===== config.mk =====
export PLATFORM = asap7
export DESIGN_NAME = control_signal_decoder
export DESIGN_NICKNAME = d
export VERILOG_FILES = /design/src/rtl/control_signal_decoder_pkg.sv /design/src/rtl/control_signal_decoder_reg_code_decoder.sv /design/src/rtl/control_signal_decoder.sv
export SDC_FILE = /design/constraint.sdc
export NUM_CORES = 1
export LEC_CHECK = 0
export BUFFER_PORTS_ARGS = -buffer_cell BUFx2_ASAP7_75t_R
export CAP_MARGIN = 20
export CORE_ASPECT_RATIO = 2
export CORE_MARGIN = 0.5
export CORE_UTILIZATION = 25
export CORNER = BC
export DETAILED_ROUTE_END_ITERATION = 8
export GPL_TIMING_DRIVEN = 0
export PLACE_DENSITY_LB_ADDON = 0.1
export SLEW_MARGIN = 20
export SYNTH_ARGS = -nofsm -noshare
export SYNTH_HDL_FRONTEND = slang
export SYNTH_SLANG_ARGS = --single-unit
export TNS_END_PERCENT = 5

===== constraint.sdc =====
# times in ps, capacitances in fF
create_clock -name clk -period 210 [get_ports clk]
set_clock_uncertainty 20 [all_clocks]
set_input_delay 10.5 -clock clk [delete_from_list [all_inputs] [get_ports clk]]
set_output_delay 10.5 -clock clk [all_outputs]
set_load 1 [all_outputs]

===== src/rtl/control_signal_decoder_pkg.sv =====
// rtl/control_signal_decoder_pkg.sv - microinstruction field map and decoded control word layout
package control_signal_decoder_pkg;

    localparam int NUM_REGS = 12;
    localparam logic [3:0] REG_CODE_FROM_IR = 4'hF;

    localparam int NXTADD_LSB  = 31;
    localparam int ALUCTRL_LSB = 28;
    localparam int ALUMUX_LSB  = 25;
    localparam int WSEL_LSB    = 21;
    localparam int RSEL_LSB    = 17;
    localparam int MISC_LSB    = 13;
    localparam int DIRECT_LSB  = 7;
    localparam int S3_LSB      = 5;
    localparam int S8_LSB      = 1;

    // Field order matches the 56-bit concatenated output, MSB first.
    typedef struct packed {
        logic [3:0]          misc;
        logic [NUM_REGS-1:0] reg_wr_en;
        logic [NUM_REGS-1:0] reg_rd_en;
        logic [5:0]          direct;
        logic [2:0]          sel3_en;
        logic [7:0]          sel8_en;
        logic [2:0]          alumux;
        logic [2:0]          aluctrl;
        logic [4:0]          nxtadd;
    } ctrl_word_t;

    function automatic logic [7:0] decode_s8(input logic [3:0] code);
        logic [7:0] en;
        en = '0;
        if (code != 4'd0 && code <= 4'd8) begin
            en = 8'd1 << (code - 4'd1);
        end
        return en;
    endfunction

endpackage


===== src/rtl/control_signal_decoder_reg_code_decoder.sv =====
// rtl/control_signal_decoder_reg_code_decoder.sv - register code to one-hot enable, code 15 defers to the IR field
module reg_code_decoder
    import control_signal_decoder_pkg::*;
(
    input  logic [3:0]          code,
    input  logic [3:0]          ir_code,
    output logic [NUM_REGS-1:0] en
);

    logic [3:0] eff_code;

    always_comb begin
        eff_code = (code == REG_CODE_FROM_IR) ? ir_code : code;
        en = '0;
        // Codes 0 and 13..15 select no register, including after IR substitution.
        if (eff_code != 4'd0 && eff_code <= 4'(NUM_REGS)) begin
            en = NUM_REGS'(1) << (eff_code - 4'd1);
        end
    end

endmodule


===== src/rtl/control_signal_decoder.sv =====
// rtl/control_signal_decoder.sv - microcode decode stage producing registered datapath controls
module control_signal_decoder
    import control_signal_decoder_pkg::*;
(
    input  logic                clk,
    input  logic                reset,
    input  logic [35:0]         ROMIN,
    input  logic [3:0]          WR,
    input  logic [3:0]          RR,
    output logic [3:0]          misc,
    output logic [NUM_REGS-1:0] reg_wr_en,
    output logic [NUM_REGS-1:0] reg_rd_en,
    output logic [5:0]          direct,
    output logic [2:0]          sel3_en,
    output logic [7:0]          sel8_en,
    output logic [2:0]          ALUMUX,
    output logic [2:0]          ALUCTRL,
    output logic [4:0]          NXTADD
);

    ctrl_word_t          d, q;
    logic [NUM_REGS-1:0] wr_dec, rd_dec;
    logic [1:0]          s3_code;
    logic                unused_reserved;

    assign unused_reserved = ROMIN[0];
    assign s3_code         = ROMIN[S3_LSB +: 2];

    reg_code_decoder u_wr_dec (
        .code    (ROMIN[WSEL_LSB +: 4]),
        .ir_code (WR),
        .en      (wr_dec)
    );

    reg_code_decoder u_rd_dec (
        .code    (ROMIN[RSEL_LSB +: 4]),
        .ir_code (RR),
        .en      (rd_dec)
    );

    always_comb begin
        d           = '0;
        d.nxtadd    = ROMIN[NXTADD_LSB +: 5];
        d.aluctrl   = ROMIN[ALUCTRL_LSB +: 3];
        d.alumux    = ROMIN[ALUMUX_LSB +: 3];
        d.misc      = ROMIN[MISC_LSB +: 4];
        d.direct    = ROMIN[DIRECT_LSB +: 6];
        d.reg_wr_en = wr_dec;
        d.reg_rd_en = rd_dec;
        d.sel8_en   = decode_s8(ROMIN[S8_LSB +: 4]);
        if (s3_code != 2'd0) begin
            d.sel3_en = 3'd1 << (s3_code - 2'd1);
        end
    end

    always_ff @(posedge clk) begin
        if (reset) begin
            q <= '0;
        end else begin
            q <= d;
        end
    end

    assign misc      = q.misc;
    assign reg_wr_en = q.reg_wr_en;
    assign reg_rd_en = q.reg_rd_en;
    assign direct    = q.direct;
    assign sel3_en   = q.sel3_en;
    assign sel8_en   = q.sel8_en;
    assign ALUMUX    = q.alumux;
    assign ALUCTRL   = q.aluctrl;
    assign NXTADD    = q.nxtadd;

endmodule


===== asap7_excerpts/config.mk =====
# Excerpt of asap7/config.mk
# The design's config.mk overrides what is set with ?=.
export DONT_USE_CELLS          = *x1p*_ASAP7* *xp*_ASAP7*
export DONT_USE_CELLS          += SDF* ICG*
export IO_PLACER_H             ?= M4
export IO_PLACER_V             ?= M5
export MIN_ROUTING_LAYER       ?= M2
export MIN_CLK_ROUTING_LAYER   ?= M4
export MAX_ROUTING_LAYER       ?= M7

===== asap7_excerpts/tech.lef =====
# Excerpt of asap7/lef/asap7_tech_1x_201209.lef
LAYER M1
  TYPE ROUTING ;
  DIRECTION VERTICAL ;
  PITCH 0.036 ;
  WIDTH 0.018 ;
END M1
LAYER M2
  TYPE ROUTING ;
  DIRECTION HORIZONTAL ;
  WIDTH 0.018 ;
  PITCH 0.045 0.036 ;
END M2
LAYER M3
  TYPE ROUTING ;
  DIRECTION VERTICAL ;
  PITCH 0.036 ;
  WIDTH 0.018 ;
END M3
LAYER M4
  TYPE ROUTING ;
  DIRECTION HORIZONTAL ;
  PITCH 0.048 ;
  WIDTH 0.024 ;
END M4
LAYER M5
  TYPE ROUTING ;
  DIRECTION VERTICAL ;
  PITCH 0.048 ;
  WIDTH 0.024 ;
END M5
LAYER M6
  TYPE ROUTING ;
  DIRECTION HORIZONTAL ;
  PITCH 0.064 ;
  WIDTH 0.032 ;
END M6
LAYER M7
  TYPE ROUTING ;
  DIRECTION VERTICAL ;
  PITCH 0.064 ;
  WIDTH 0.032 ;
  TYPE ROUTING ;
  DIRECTION VERTICAL ;
END M7
# Excerpt of asap7/lef/asap7sc7p5t_28_R_1x_220121a.lef
SITE asap7sc7p5t
  CLASS CORE ;
  SIZE 0.054 BY 0.270 ;
END asap7sc7p5t

===== asap7_excerpts/setRC.tcl =====
# Excerpt of asap7/setRC.tcl
# kohm/um and fF/um, for estimates until the routed wires are extracted.
set_layer_rc -layer M2 -resistance 4.62311E-02 -capacitance 1.84542E-01
set_layer_rc -layer M3 -resistance 3.63251E-02 -capacitance 1.53955E-01
set_layer_rc -layer M4 -resistance 2.03083E-02 -capacitance 1.89434E-01
set_layer_rc -layer M5 -resistance 1.93005E-02 -capacitance 1.71593E-01
set_layer_rc -layer M6 -resistance 1.18619E-02 -capacitance 1.76146E-01
set_layer_rc -layer M7 -resistance 1.25311E-02 -capacitance 1.47030E-01
set_wire_rc -signal -resistance 3.23151E-02 -capacitance 1.73323E-01
set_wire_rc -clock -resistance 5.13971E-02 -capacitance 1.44549E-01

===== asap7_excerpts/cells.lib =====
/* An excerpt, not the whole library; the values are those that the flow read. Cells: for some kinds
   of gate, the type with the most total area after synthesis of the first run. It also covers part
   of the worst setup path after layout of the first run. Delay tables are given for some arcs of
   that path, cut to the rows and columns near its slews and loads. The other tables are samples,
   cut to their first index points. All files have the units and conditions of the first. Other
   cells, attributes and tables are omitted. */
/* asap7/lib/NLDM/asap7sc7p5t_INVBUF_RVT_FF_nldm_220122.lib.gz */
library (asap7sc7p5t_INVBUF_RVT_FF_nldm_211120) {
  delay_model : table_lookup;
  capacitive_load_unit (1,ff);
  leakage_power_unit : "1pW";
  time_unit : "1ps";
  voltage_unit : "1V";
  nom_temperature : 0;
  nom_voltage : 0.77;
  operating_conditions (PVT_0P77V_0C) {
    process : 1;
    temperature : 0;
    voltage : 0.77;
  }
  lu_table_template (delay_template_7x7_x1) {
    variable_1 : input_net_transition;
    variable_2 : total_output_net_capacitance;
  }
  cell (BUFx6f_ASAP7_75t_R) {
    area : 0.1458;
    pin (Y) {
      direction : output;
      function : "A";
      timing () {
        related_pin : "A";
        timing_sense : positive_unate;
        timing_type : combinational;
        cell_rise (delay_template_7x7_x1) {
          index_1 ("5, 10");
          index_2 ("2.88, 5.76");
          values ( \
            "11.1796, 12.8783", \
            "12.7552, 14.4453" \
          );
        }
      }
    }
    pin (A) {
      direction : input;
      capacitance : 1.33316;
    }
  }
  cell (INVx1_ASAP7_75t_R) {
    area : 0.04374;
    leakage_power () {
      value : 32.6162;
    }
    pin (Y) {
      direction : output;
      function : "!A";
    }
    pin (A) {
      direction : input;
      capacitance : 0.683716;
    }
  }
}
/* asap7/lib/NLDM/asap7sc7p5t_SIMPLE_RVT_FF_nldm_211120.lib.gz */
library (asap7sc7p5t_SIMPLE_RVT_FF_nldm_250407) {
  lu_table_template (delay_template_7x7) {
    variable_1 : input_net_transition;
    variable_2 : total_output_net_capacitance;
  }
  cell (AND2x2_ASAP7_75t_R) {
    area : 0.08748;
    cell_leakage_power : 91.3895;
    leakage_power () {
      value : 91.3895;
    }
    pin (Y) {
      direction : output;
      function : "(A * B)";
    }
    pin (A) {
      direction : input;
      capacitance : 0.565527;
    }
    pin (B) {
      direction : input;
      capacitance : 0.577011;
    }
  }
  cell (AND3x2_ASAP7_75t_R) {
    area : 0.10206;
    pin (Y) {
      direction : output;
      function : "(A * B * C)";
      timing () {
        related_pin : "C";
        timing_sense : positive_unate;
        timing_type : combinational;
        cell_rise (delay_template_7x7) {
          index_1 ("5, 10");
          index_2 ("1.44, 2.88");
          values ( \
            "20.8595, 23.7911", \
            "21.5565, 24.4839" \
          );
        }
      }
    }
    pin (A) {
      direction : input;
      capacitance : 0.654126;
    }
    pin (B) {
      direction : input;
      capacitance : 0.612335;
    }
    pin (C) {
      direction : input;
      capacitance : 0.645518;
    }
  }
  cell (NAND2x2_ASAP7_75t_R) {
    area : 0.1458;
    pin (Y) {
      direction : output;
      function : "(!A) + (!B)";
      timing () {
        related_pin : "B";
        timing_sense : negative_unate;
        timing_type : combinational;
        cell_fall (delay_template_7x7) {
          index_1 ("20, 40, 80");
          index_2 ("2.88, 5.76");
          values ( \
            "10.1078, 13.9841", \
            "12.4305, 17.5801", \
            "14.888, 21.7986" \
          );
        }
      }
    }
    pin (A) {
      direction : input;
      capacitance : 2.09909;
    }
    pin (B) {
      direction : input;
      capacitance : 2.22176;
    }
  }
  cell (OR5x1_ASAP7_75t_R) {
    area : 0.11664;
    pin (Y) {
      direction : output;
      function : "(A) + (B) + (C) + (D) + (E)";
      timing () {
        related_pin : "E";
        timing_sense : positive_unate;
        timing_type : combinational;
        cell_fall (delay_template_7x7) {
          index_1 ("5, 10, 20");
          index_2 ("0.72, 1.44, 2.88");
          values ( \
            "31.5083, 34.6834, 39.835", \
            "32.3439, 35.5111, 40.6736", \
            "33.7983, 36.968, 42.1233" \
          );
        }
      }
    }
    pin (A) {
      direction : input;
      capacitance : 0.56734;
    }
    pin (B) {
      direction : input;
      capacitance : 0.522478;
    }
    pin (C) {
      direction : input;
      capacitance : 0.520474;
    }
    pin (D) {
      direction : input;
      capacitance : 0.52088;
    }
    pin (E) {
      direction : input;
      capacitance : 0.561649;
    }
  }
}
/* asap7/lib/NLDM/asap7sc7p5t_SEQ_RVT_FF_nldm_220123.lib */
library (asap7sc7p5t_SEQ_RVT_FF_nldm_220123) {
  power_lut_template (passive_power_template_7x1) {
    variable_1 : input_transition_time;
  }
  cell (DFFHQNx1_ASAP7_75t_R) {
    area : 0.2916;
    leakage_power () {
      value : 150.698;
    }
    pin (QN) {
      direction : output;
      function : "IQN";
    }
    pin (CLK) {
      direction : input;
      capacitance : 0.52201;
      internal_power () {
        when : "(!D * !QN)";
        fall_power (passive_power_template_7x1) {
          index_1 ("5, 10, 20");
          values ( \
            "0.729938, 0.724046, 0.718802" \
          );
        }
      }
    }
    pin (D) {
      direction : input;
      capacitance : 0.62135;
    }
    ff (IQN,IQNN) {
      clocked_on : "CLK";
      next_state : "!D";
    }
  }
}

Yosys cells after proc, flatten, opt, wreduce, memory -nomap -nowiden
Cells that the tools add are included.
Widths: inputs -> output; s select.
{"block": "totals", "ff_bits": 56, "in_bits": 46, "output_inout_bits": 56, "wordCells": 39}
{"block": "op_classes", "n_addsub": 4, "n_lt_le_gt_ge": 3, "n_eq_ne": 2, "shift": 4, "mux": 2, "bitwise_logic": 4, "reduce_logical": 11}
{"op": "$shl 1x4->12 const A", "count": 2}
{"op": "$le 4x4->1 const B", "count": 3}
{"op": "$reduce_bool 4->1", "count": 3}
{"op": "$sub 4x1->4 const B", "count": 3}
{"op": "$eq 4x4->1 const B", "count": 2}
{"op": "$mux 4", "count": 2}
{"op": "$reduce_or 2->1", "count": 4}
{"op": "$shl 1x4->8 const A", "count": 1}
{"op": "$not 1->1", "count": 4}
{"op": "$logic_and 1x1->1", "count": 3}
{"op": "$shl 1x2->3 const A", "count": 1}
{"op": "$reduce_bool 2->1", "count": 1}
{"op": "$sub 2x1->2 const B", "count": 1}

Longest topological paths before layout
Gate-level depths: netlist of the first run.
{"block": "depth", "depth_word": 6, "mapped_depth": 5, "mapped_depth_nobuf": 4}

Modules after synthesis
From an unflattened synthesis of the first run, not the netlist that was laid out.
{"block": "hier_totals", "hier_cells": 254, "area_unflattened_um2": 33.636}
{"mod": "control_signal_decoder", "instances": 1, "cells_each": 182, "area_each_um2": 25.763, "seq_area_each_um2": 16.330}
{"mod": "reg_code_decoder", "instances": 2, "cells_each": 36, "area_each_um2": 3.937, "seq_area_each_um2": 0.000}

Worst setup path after synthesis of the first run
OpenSTA, ideal clock, no wires.
{"block": "synth_path", "path_kind": "input port to flip-flop", "startpoint": "in ROMIN[17]", "endpoint": "reg q, in the netlist reg_rd_en[11]", "setup_time_ps": 15.2, "arrival_time_ps": 99.9, "required_ps": 174.8, "setup_slack_ps": 74.9, "path_stages": 5, "n_path_buf": 1, "cell_sequence": "BUFx6f NAND2x2 OR5x1 NAND2x1 AND3x2"}
{"block": "synth_between", "elab_chain_cells": 6, "elab_cells_between_ends": 9, "classes_between": "1 x add/sub; 1 x order compare; 1 x eq/ne; 1 x shift; 1 x mux; 1 x bitwise; 3 x reduce/logical"}
{"item": "from (decl)", "line_no": "control_signal_decoder.sv:7", "text": "input logic [35:0] ROMIN,"}
{"item": "$eq 4x4->1", "line_no": "control_signal_decoder_reg_code_decoder.sv:13", "text": "eff_code = (code == REG_CODE_FROM_IR) ? ir_code : code;"}
{"item": "$mux 4 (*)", "line_no": "control_signal_decoder_reg_code_decoder.sv:13"}
{"item": "$le 4x4->1 / $reduce_bool 4->1 (equally long branches)", "line_no": "control_signal_decoder_reg_code_decoder.sv:16", "text": "if (eff_code != 4'd0 && eff_code <= 4'(NUM_REGS)) begin"}
{"item": "$logic_and 1x1->1", "line_no": "control_signal_decoder_reg_code_decoder.sv:16"}
{"item": "$not 1->1 (no line)"}
{"item": "$reduce_or 2->1 (no line)"}
{"item": "to (signal assigned)", "line_no": "control_signal_decoder.sv:58", "text": "q <= '0;"}
{"item": "to (signal assigned)", "line_no": "control_signal_decoder.sv:60", "text": "q <= d;"}
{"item": "to (decl)", "line_no": "control_signal_decoder.sv:21", "text": "ctrl_word_t d, q;"}
Mark *: on every way between the ends. The rest lies on a longest branch, timed or not.
A chain may end at the register's enable or synchronous reset.

Final worst setup path of the first run
Ends and elaborated chain as after synthesis.

Cells and area after synthesis of the first run, for the excerpt's cell types
{"cell_type": "DFFHQNx1", "count": 56, "area_um2": 16.330}
{"cell_type": "INVx1", "count": 71, "area_um2": 3.106}
{"cell_type": "AND2x2", "count": 26, "area_um2": 2.274}
{"cell_type": "AND3x2", "count": 4, "area_um2": 0.408}
{"cell_type": "BUFx6f", "count": 2, "area_um2": 0.292}
{"cell_type": "OR5x1", "count": 2, "area_um2": 0.233}
{"cell_type": "NAND2x2", "count": 1, "area_um2": 0.146}
{"cell_type": "other types (20)", "count": 68, "area_um2": 7.173}
{"cell_type": "total", "count": 230, "area_um2": 29.962}

Cell delays on the worst setup path of the routed design of the first run
Extracted parasitics: loads include the wires, and delays are computed at the effective capacitance, not at the whole load.
{"block": "layout_path_start", "path_kind": "input port to flip-flop", "input_arrival_ps": 10.5}
{"cell_type": "BUFx2", "arc": "A to Y", "edges": "rise to rise", "wire_delay_in_ps": 0.0, "in_slew_ps": 0.1, "load_cap_fF": 1.35, "arc_delay_ps": 11.2, "t_out_ps": 21.7}
{"cell_type": "BUFx6f", "arc": "A to Y", "edges": "rise to rise", "wire_delay_in_ps": 0.0, "in_slew_ps": 7.2, "load_cap_fF": 1.46, "arc_delay_ps": 11.0, "t_out_ps": 32.8}
{"cell_type": "BUFx2", "arc": "A to Y", "edges": "rise to rise", "wire_delay_in_ps": 0.1, "in_slew_ps": 4.8, "load_cap_fF": 7.05, "arc_delay_ps": 20.7, "t_out_ps": 53.6}
{"cell_type": "NAND2x2", "arc": "B to Y", "edges": "rise to fall", "wire_delay_in_ps": 0.5, "in_slew_ps": 24.5, "load_cap_fF": 3.95, "arc_delay_ps": 12.0, "t_out_ps": 66.1}
{"cell_type": "OR5x1", "arc": "E to Y", "edges": "fall to fall", "wire_delay_in_ps": 0.2, "in_slew_ps": 16.5, "load_cap_fF": 1.16, "arc_delay_ps": 35.2, "t_out_ps": 101.5}
{"cell_type": "NAND2x1", "arc": "A to Y", "edges": "fall to rise", "wire_delay_in_ps": 0.1, "in_slew_ps": 13.8, "load_cap_fF": 0.73, "arc_delay_ps": 10.5, "t_out_ps": 112.1}
{"cell_type": "BUFx2", "arc": "A to Y", "edges": "rise to rise", "wire_delay_in_ps": 0.1, "in_slew_ps": 11.0, "load_cap_fF": 2.16, "arc_delay_ps": 15.7, "t_out_ps": 127.9}
{"cell_type": "AND3x2", "arc": "C to Y", "edges": "rise to rise", "wire_delay_in_ps": 0.2, "in_slew_ps": 9.8, "load_cap_fF": 0.69, "arc_delay_ps": 20.0, "t_out_ps": 148.0}
{"cell_type": "BUFx2", "arc": "A to Y", "edges": "rise to rise", "wire_delay_in_ps": 0.1, "in_slew_ps": 7.9, "load_cap_fF": 0.70, "arc_delay_ps": 12.5, "t_out_ps": 160.6}
{"block": "layout_path_end", "arrival_time_ps": 160.7, "required_ps": 226.9, "setup_slack_ps": 66.2}

==> impl_metrics.ini, run 1 <==
[pwr]
p_leak_nw = 32.3
pwr_density_cell_nw_per_um2 = 15800
cell_internal_pwr_mw = 0.667
pwr-share-comb_pct = 19.2
netSwitchingFraction_pct = 22.7
switchingPower_mw = 0.196
seq_power_share_pct = 48.0
power.share.clock_pct = 32.9
peakVddDrop_mv = 5.42

[timing]
post-route-min-period_ps = 144
fin_hold_ws_ps = -0.213
period_share_pct = 68.5
setup_violations = 0
worstMarginPinSlew_ps = 39.6
slew_headroom_pct = 87.6
fin_tns_setup_ps = 0
fmax_ghz = 6.96
slew_violations = 0
rsz0062_at_grt = false
final_hold_viol_count = 1

[worst_setup_path]
worstSetupPathType = input port to flip-flop
startpoint_type = input port
path_max_fanout = 6
path_cells = BUFx2 -> BUFx6f -> BUFx2 -> NAND2x2 -> OR5x1 -> NAND2x1 -> BUFx2 -> AND3x2 -> BUFx2
worst-endpoint-arrival_ps = 161
critPathBufInv = 5
slowest_stage = OR5x1
crit_path_end_kind = flip-flop
cp_slowest_stage_delay_ps = 35
cp_top_family = simple AND/OR/NAND/NOR gates
crit_top_cell = BUFx2
crit_required_ps = 227

[clock_tree]
cts_setup_buffers = 0
cts.htree.levels = 2
ctsHoldBuffers = 104
cts_tree = built
cts_buffer_depth = 2
clock-sinks = 56
root_buffer = BUFx4
ctsResizeCount = 0
clk_pin_slew_ps = 23
numCtsBuffers = 5

[cells_and_area]
fill_cells = 642
final_nets = 559
finalNonFillerCells = 628
synthToLayoutAreaGrowth_pct = 82.4
antennaDiodeCount = 0
final_core_util_pct = 46.3
layout-drive-gt1-share_pct = 64.6

[global_routing]
overflow = 0
grt_pass1_vias = 2617
grt_max_degree = 18
track_usage_pct = 5.44
grt_pass1_wl_um = 1030

[routing]
via_count = 2749
totalWireLength_um = 635
vias_per_cell = 4.38
drtIter0Drc = 31
wl_per_cell_um = 1.01
final_antenna_net_count = 0
drcViolationCount = 0
dr.pass1.iters = 2

[yosys]
ys_ff_latch = 56
seq_area_frac_synth_pct = 54.5
ys.flop_type = DFFHQNx1
avgSynthCellArea_um2 = 0.130
syn_inst = 230
synth_top_cell_area_share_pct = 54.5
yosysMostFrequentCell = INVx1
netlist_top_cells_count = INVx1, DFFHQNx1, AND2x2, AND3x1, AND4x1
async_flop_share_pct = 0
synth_area_um2 = 30.0
synthTopCellsByArea = DFFHQNx1, INVx1, AND2x2
synth_fp_nets = 276
synth_area_leader_cell = DFFHQNx1
synth.distinct_cells = 27
ys_warn_count = 1

[floorplanning]
die-area_um2 = 144
rows = 57
initial_core_util_pct = 25.4
ioPinCount = 102
coreArea_um2 = 118
die_w_um = 8.74
die-height_um = 16.5

[place]
dp_hpwl_um = 433
numPortBuffers = 98
dp_cells = 442
gp_congestion = 0.529

[status]
status = complete, but fails checks
failed_checks = hold timing

[run]
drv_cap = 0

[hold_path]
hp-class = input port to flip-flop
## metal layers
metal  up-vias  wire (um)  GRT usage, %
M7           -          0             0
M6           0          0             0
M5           0         27          2.36
M4          31         53          2.12
M3         125        317          11.2
M2        1335        237          11.0
M1        1258          -             -
## area by class of cell
| cell class | instances | area (um^2) | area share [%] |
|---|---|---|---|
| Buffer | 5 | 0.554 | 1.01 |
| Clock buffer | 7 | 1.18 | 2.16 |
| Clock inverter | 1 | 0.0729 | 0.133 |
| Inverter | 73 | 3.24 | 5.92 |
| Multi-Input combinational cell | 96 | 9.84 | 18.0 |
| Sequential cell | 56 | 16.3 | 29.9 |
| Tap cell | 114 | 3.32 | 6.08 |
| Timing Repair Buffer | 276 | 20.1 | 36.8 |
## path summary, 6_finish.rpt
path,end,depth (start not counted),from
worst max-delay path,reg_rd_en[11],9,ROMIN[17]
worst min-delay path,reg_wr_en[2],5,WR[3]
## cell families after synthesis
kind of cell           after synthesis  share of synthesized area (%)
AO/OA/AOI/OAI                       11                           6.52
AND/OR/NAND/NOR                     85                           26.3
flip-flops                          56                           54.5
buffers and inverters               78                           12.7
## flip-flops by register name, indices dropped and copies added (netlist names)
register	count
reg_rd_en	12
reg_wr_en	12
sel8_en	8
direct	6
NXTADD	5
misc	4
ALUCTRL	3
ALUMUX	3
sel3_en	3
## stage by stage
step | hold slack, ps | setup WS [ps] | total power [mW] | cell area [um^2]
global placement | 4.29 | 59.9 | 0.529 | 40.4
floorplan | -10.0 | 74.9 | 0.485 | 30.0
detailed placement | 4.31 | 60.1 | 0.529 | 40.4
global route | 0.0804 | 64.8 | 0.889 | 54.7
finish | -0.213 | 66.2 | 0.863 | 54.7
CTS | -33.1 | 73.5 | 0.843 | 49.3
## layout by cell type (no fill, tap or decap), types with 2 or more instances in the layout
| cell | instances |
|---|---|
| OR3x1 | 4 |
| AO31x2 | 3 |
| AND3x1 | 18 |
| AND3x2 | 4 |
| AND4x1 | 11 |
| DFFHQNx1 | 56 |
| OR4x1 | 2 |
| AOI21x1 | 2 |
| NAND2x1 | 6 |
| OR5x1 | 2 |
| BUFx6f | 2 |
| INVx1 | 71 |
| AND2x2 | 26 |
| OA31x2 | 3 |
| INVx3 | 2 |
| BUFx2 | 278 |
| BUFx4 | 5 |
| NOR2x1 | 7 |
## power groups by stage
stage                     Clock [mW]  Sequential [mW]  Combinational, mW
after global placement             0            0.430             0.0988
after detailed placement           0            0.430             0.0992
after CTS                      0.291            0.414              0.138
final                          0.284            0.414              0.165
after global routing           0.300            0.415              0.174
after floorplan                    0            0.429             0.0559
No activity file was read; power rests on OpenSTA's default activity.
==> inputs of run 2 (changes only) <==
- ABC_AREA: unset -> 1
- clock period: 210 -> 130 ps (I/O delays scaled with it)
==> impl_metrics.ini, run 2 <==
[status]
status = complete, but fails checks
failed_checks = setup timing

[cells_and_area]
final_nets = 582
synthToLayoutAreaGrowth_pct = 87.3
final_core_util_pct = 47.7
mostFrequentLayoutCell = BUFx2
fill_cells = 627
layout-drive-gt1-share_pct = 62.4
final_cell_mix = BUFx2, INVx1, DFFHQNx1, BUFx3, AND2x2
antennaDiodeCount = 0
finalNonFillerCells = 651

[routing]
drcViolationCount = 0
drtIter0Drc = 21
totalWireLength_um = 684
vias_per_cell = 4.44
wl_per_cell_um = 1.05
dr.pass1.iters = 2
via_count = 2893
final_antenna_net_count = 0

[yosys]
synth.distinct_cells = 16
ys_warn_count = 1
synth_top_cell_area_share_pct = 54.3
netlist_top_cells_count = INVx1, DFFHQNx1, AND2x2, AND5x1, NAND2x1
seq_area_frac_synth_pct = 54.3
ys.flop_type = DFFHQNx1
synth_area_um2 = 30.0
ys_ff_latch = 56
synth_fp_nets = 285
yosysMostFrequentCell = INVx1
synthTopCellsByArea = DFFHQNx1, INVx1, AND5x1
synth_area_leader_cell = DFFHQNx1
syn_inst = 239
avgSynthCellArea_um2 = 0.126
async_flop_share_pct = 0

[timing]
fmax_ghz = 7.66
worstMarginPinSlew_ps = 53.3
post-route-min-period_ps = 131
slew_violations = 0
setup_violations = 3
setup_slack_ps = -0.632
period_share_pct = 100
fin_tns_setup_ps = -1.17
final_hold_viol_count = 0
slew_headroom_pct = 83.3
rsz0062_at_grt = true

[pwr]
pwr-share-comb_pct = 21.9
peakVddDrop_mv = 7.71
switchingPower_mw = 0.342
seq_power_share_pct = 49.9
power.share.clock_pct = 28.2
power_mw = 1.34
cell_internal_pwr_mw = 0.999
pwr_density_cell_nw_per_um2 = 23800
p_leak_nw = 33.3
netSwitchingFraction_pct = 25.5

[global_routing]
track_usage_pct = 5.44
overflow = 0
grt_pass1_vias = 2590
grt_max_degree = 19
grt_pass1_wl_um = 1030

[run]
drv_cap = 0

[place]
numPortBuffers = 100
gp_congestion = 0.508
dp_hpwl_um = 436
dp_cells = 453

[clock_tree]
clk_pin_slew_ps = 23
root_buffer = BUFx4
numCtsBuffers = 5
clock-sinks = 56
cts.htree.levels = 2
cts_tree = built
cts_buffer_depth = 2

[floorplanning]
ioPinCount = 102
die-height_um = 16.5
initial_core_util_pct = 25.5
die_w_um = 8.75
die-area_um2 = 144
coreArea_um2 = 118
rows = 57

[worst_setup_path]
path_max_fanout = 1
startpoint_type = flip-flop
worstSetupPathType = flip-flop to output port
crit_path_end_kind = output port
worst-endpoint-arrival_ps = 104
crit_required_ps = 104

[hold_path]
hp-class = input port to flip-flop
==> run 2: metal layers <==
layer | global-route usage (%) | wire, um | up-vias
M1 | - | - | 1312
M2 | 10.5 | 237 | 1404
M3 | 11.4 | 352 | 140
M4 | 2.48 | 69 | 37
M5 | 2.21 | 25 | 0
M6 | 0 | 0 | 0
M7 | 0 | 0 | -
==> run 2: timing repair <==
item,in CTS,in global routing
gates resized for setup,47,9
hold buffers,103,87
setup endpoints to repair,47,56
setup buffers,0,0
cloned,0,0
endpoints found under the hold margin,56,52
==> run 2: final timing paths <==
| check | startpoint | endpoint | slack (ps) | cells after the start |
|---|---|---|---|---|
| worst max-delay path | reg_wr_en[4] | reg_wr_en[4] | -0.6 | 2 |
| worst min-delay path | WR[2] | reg_wr_en[4] | 0.2 | 5 |
==> run 2: power by group through the flow <==
stage,registers (mW),logic (mW),clock network (mW)
after detailed placement,0.695,0.164,0
after CTS,0.669,0.234,0.391
after global routing,0.671,0.307,0.405
after floorplan,0.694,0.0919,0
final,0.670,0.293,0.379
after global placement,0.695,0.163,0
==> run 2: layout make-up <==
| class | instances | area, um^2 | share of cell area, % |
|---|---|---|---|
| buffer | 5 | 0.365 | 0.648 |
| clock buffer | 6 | 0.744 | 1.32 |
| clock inverter | 2 | 0.219 | 0.389 |
| inverter | 82 | 3.63 | 6.45 |
| multi-input combinational | 96 | 9.72 | 17.3 |
| sequential | 56 | 16.3 | 29.0 |
| tap | 114 | 3.32 | 5.91 |
| timing repair buffer | 290 | 22.0 | 39.0 |
==> run 2: critical path, stage by stage (launching register included) <==
cell and delay (ps):
DFFHQNx1 40, INVx1 7, BUFx3 13
==> run 2: stage by stage <==
stage	setup WS (ps)	hold slack [ps]	cell area, um^2
final	-0.632	0.167	56.3
after global routing	-5.90	0.280	56.3
after CTS	-2.21	-30.2	49.8
after detailed placement	-17.0	0.346	40.7
after global placement	-16.0	0.364	40.7
after floorplan	10.0	-13.5	30.0
==> run 2: cells by family (layout without fill, tap and decap cells) <==
group / count (synthesis) / after routing / synth area share [%]
buffers and inverters: 87 / 385 / 13.3
and+or+nand+nor: 80 / 80 / 26.2
DFF: 56 / 56 / 54.3
AOI/OAI and AO/OA: 16 / 16 / 6.21
==> inputs of run 3 (changes only) <==
- RECOVER_POWER: unset -> 25
==> impl_metrics.ini, run 3 (same netlist as run 2, synthesis figures left out) <==
[pwr]
p_leak_nw = 33.2
pwr_density_cell_nw_per_um2 = 23900
peakVddDrop_mv = 7.71

[timing]
fin_hold_ws_ps = -0.0946
worstMarginPinSlew_ps = 53.1
period_share_pct = 100
slew_headroom_pct = 83.4
setup_violations = 3
setup_slack_ps = -0.643
slew_violations = 0
rsz0062_at_grt = true
fmax_ghz = 7.65
final_hold_viol_count = 1
post-route-min-period_ps = 131
fin_tns_setup_ps = -1.18

[floorplanning]
ioPinCount = 102
rows = 57
initial_core_util_pct = 25.5
die-height_um = 16.5
die-area_um2 = 144
die_w_um = 8.75
coreArea_um2 = 118

[routing]
via_count = 2904
drcViolationCount = 0
dr.pass1.iters = 2
drtIter0Drc = 21
totalWireLength_um = 685
vias_per_cell = 4.46
final_antenna_net_count = 0
wl_per_cell_um = 1.05

[status]
failed_checks = hold timing, setup timing
status = complete, but fails checks

[clock_tree]
root_buffer = BUFx4
numCtsBuffers = 5
cts_setup_buffers = 0
cts.htree.levels = 2
cts_buffer_depth = 2
clk_pin_slew_ps = 23
clock-sinks = 56
cts_tree = built

[place]
dp_hpwl_um = 436
post-place-ws_ps = -17.0
dp_cells = 453
numPortBuffers = 100
gp_congestion = 0.508

[global_routing]
grt_pass1_vias = 2590
grt_pass1_wl_um = 1030
grt_max_degree = 19
overflow = 0
track_usage_pct = 5.44

[worst_setup_path]
startpoint_type = flip-flop
worstSetupPathType = flip-flop to output port
worst-endpoint-arrival_ps = 104
crit_path_end_kind = output port
path_max_fanout = 1
crit_required_ps = 104

[cells_and_area]
final_core_util_pct = 47.6
antennaDiodeCount = 0
finalNonFillerCells = 651
mostFrequentLayoutCell = BUFx2
synthToLayoutAreaGrowth_pct = 87.0
final_nets = 582
seq_area_um2 = 16.3
fill_cells = 627
multiInputGateArea_um2 = 9.61
final_cell_mix = BUFx2, INVx1, DFFHQNx1, BUFx3, AND2x2
layout-drive-gt1-share_pct = 62.2

[run]
drv_cap = 0

[hold_path]
hp-start = WR[2]
whs_endpoint = reg_wr_en[4]
hp-class = input port to flip-flop
whs_path_depth = 5
[run 3: cell count changes in the layout (fill, tap and decap cells not counted)]
cell	delta
AND2x2	+1
AND2x4	-1
NAND2x1	+1
NAND2x2	-1
[run 3: layout make-up]
type | count | share of cell area (%)
well taps | 114 | 5.92
flip-flops and latches | 56 | 29.1
inverters | 82 | 6.46
clock inverters | 2 | 0.389
clock buffers | 6 | 1.32
repair buffers | 290 | 39.1
plain buffers | 5 | 0.649
multi-input cells | 96 | 17.1
[run 3: report_power, final]
group,internal [mW],switching [mW]
sequential,0.663,0.00618
combinational,0.176,0.116
clock,0.160,0.219
[run 3: layer usage]
layer  share of wire, %  routed length, um  GRT usage [%]  vias to the layer above
M1                    -                  -              -                     1312
M3                   52                353           11.4                      144
M4                   10                 70           2.48                       37
M2                   34                235           10.5                     1411
M5                  3.6                 25           2.21                        0
M7                    0                  0              0                        -
M6                    0                  0              0                        0
[run 3: worst max path at each step]
| stage | depth (start not counted) | endpoint | from | slack, ps |
|---|---|---|---|---|
| 2_1_floorplan | 4 | reg_wr_en[6] | reset | 10 |
| 3_3_place_gp | 6 | reg_wr_en[11] | ROMIN[22] | -16 |
| 3_5_place_dp | 6 | reg_wr_en[3] | ROMIN[22] | -17 |
| 4_1_cts | 2 | reg_rd_en[7] | reg_rd_en[7] | -2 |
| 5_1_grt | 2 | reg_rd_en[3] | reg_rd_en[3] | -6 |
| 6_report | 2 | reg_wr_en[4] | reg_wr_en[4] | -0.6 |
[run 3: through the flow]
| step | power (mW) | cell area [um^2] |
|---|---|---|
| floorplan | 0.786 | 30.0 |
| global placement | 0.858 | 40.7 |
| detailed placement | 0.859 | 40.7 |
| CTS | 1.29 | 49.8 |
| global route | 1.38 | 56.2 |
| finish | 1.34 | 56.2 |
[run 3: what timing repair did]
action / in CTS / in global routing
hold buffers: 103 / 87
gates resized for setup: 47 / 9
endpoints found under the setup margin: 47 / 56
endpoints found under the hold margin: 56 / 52
[run 3: worst max-delay path, stage by stage, from the launching register on]
cell and delay, ps:
DFFHQNx1 40, INVx1 7, BUFx3 13
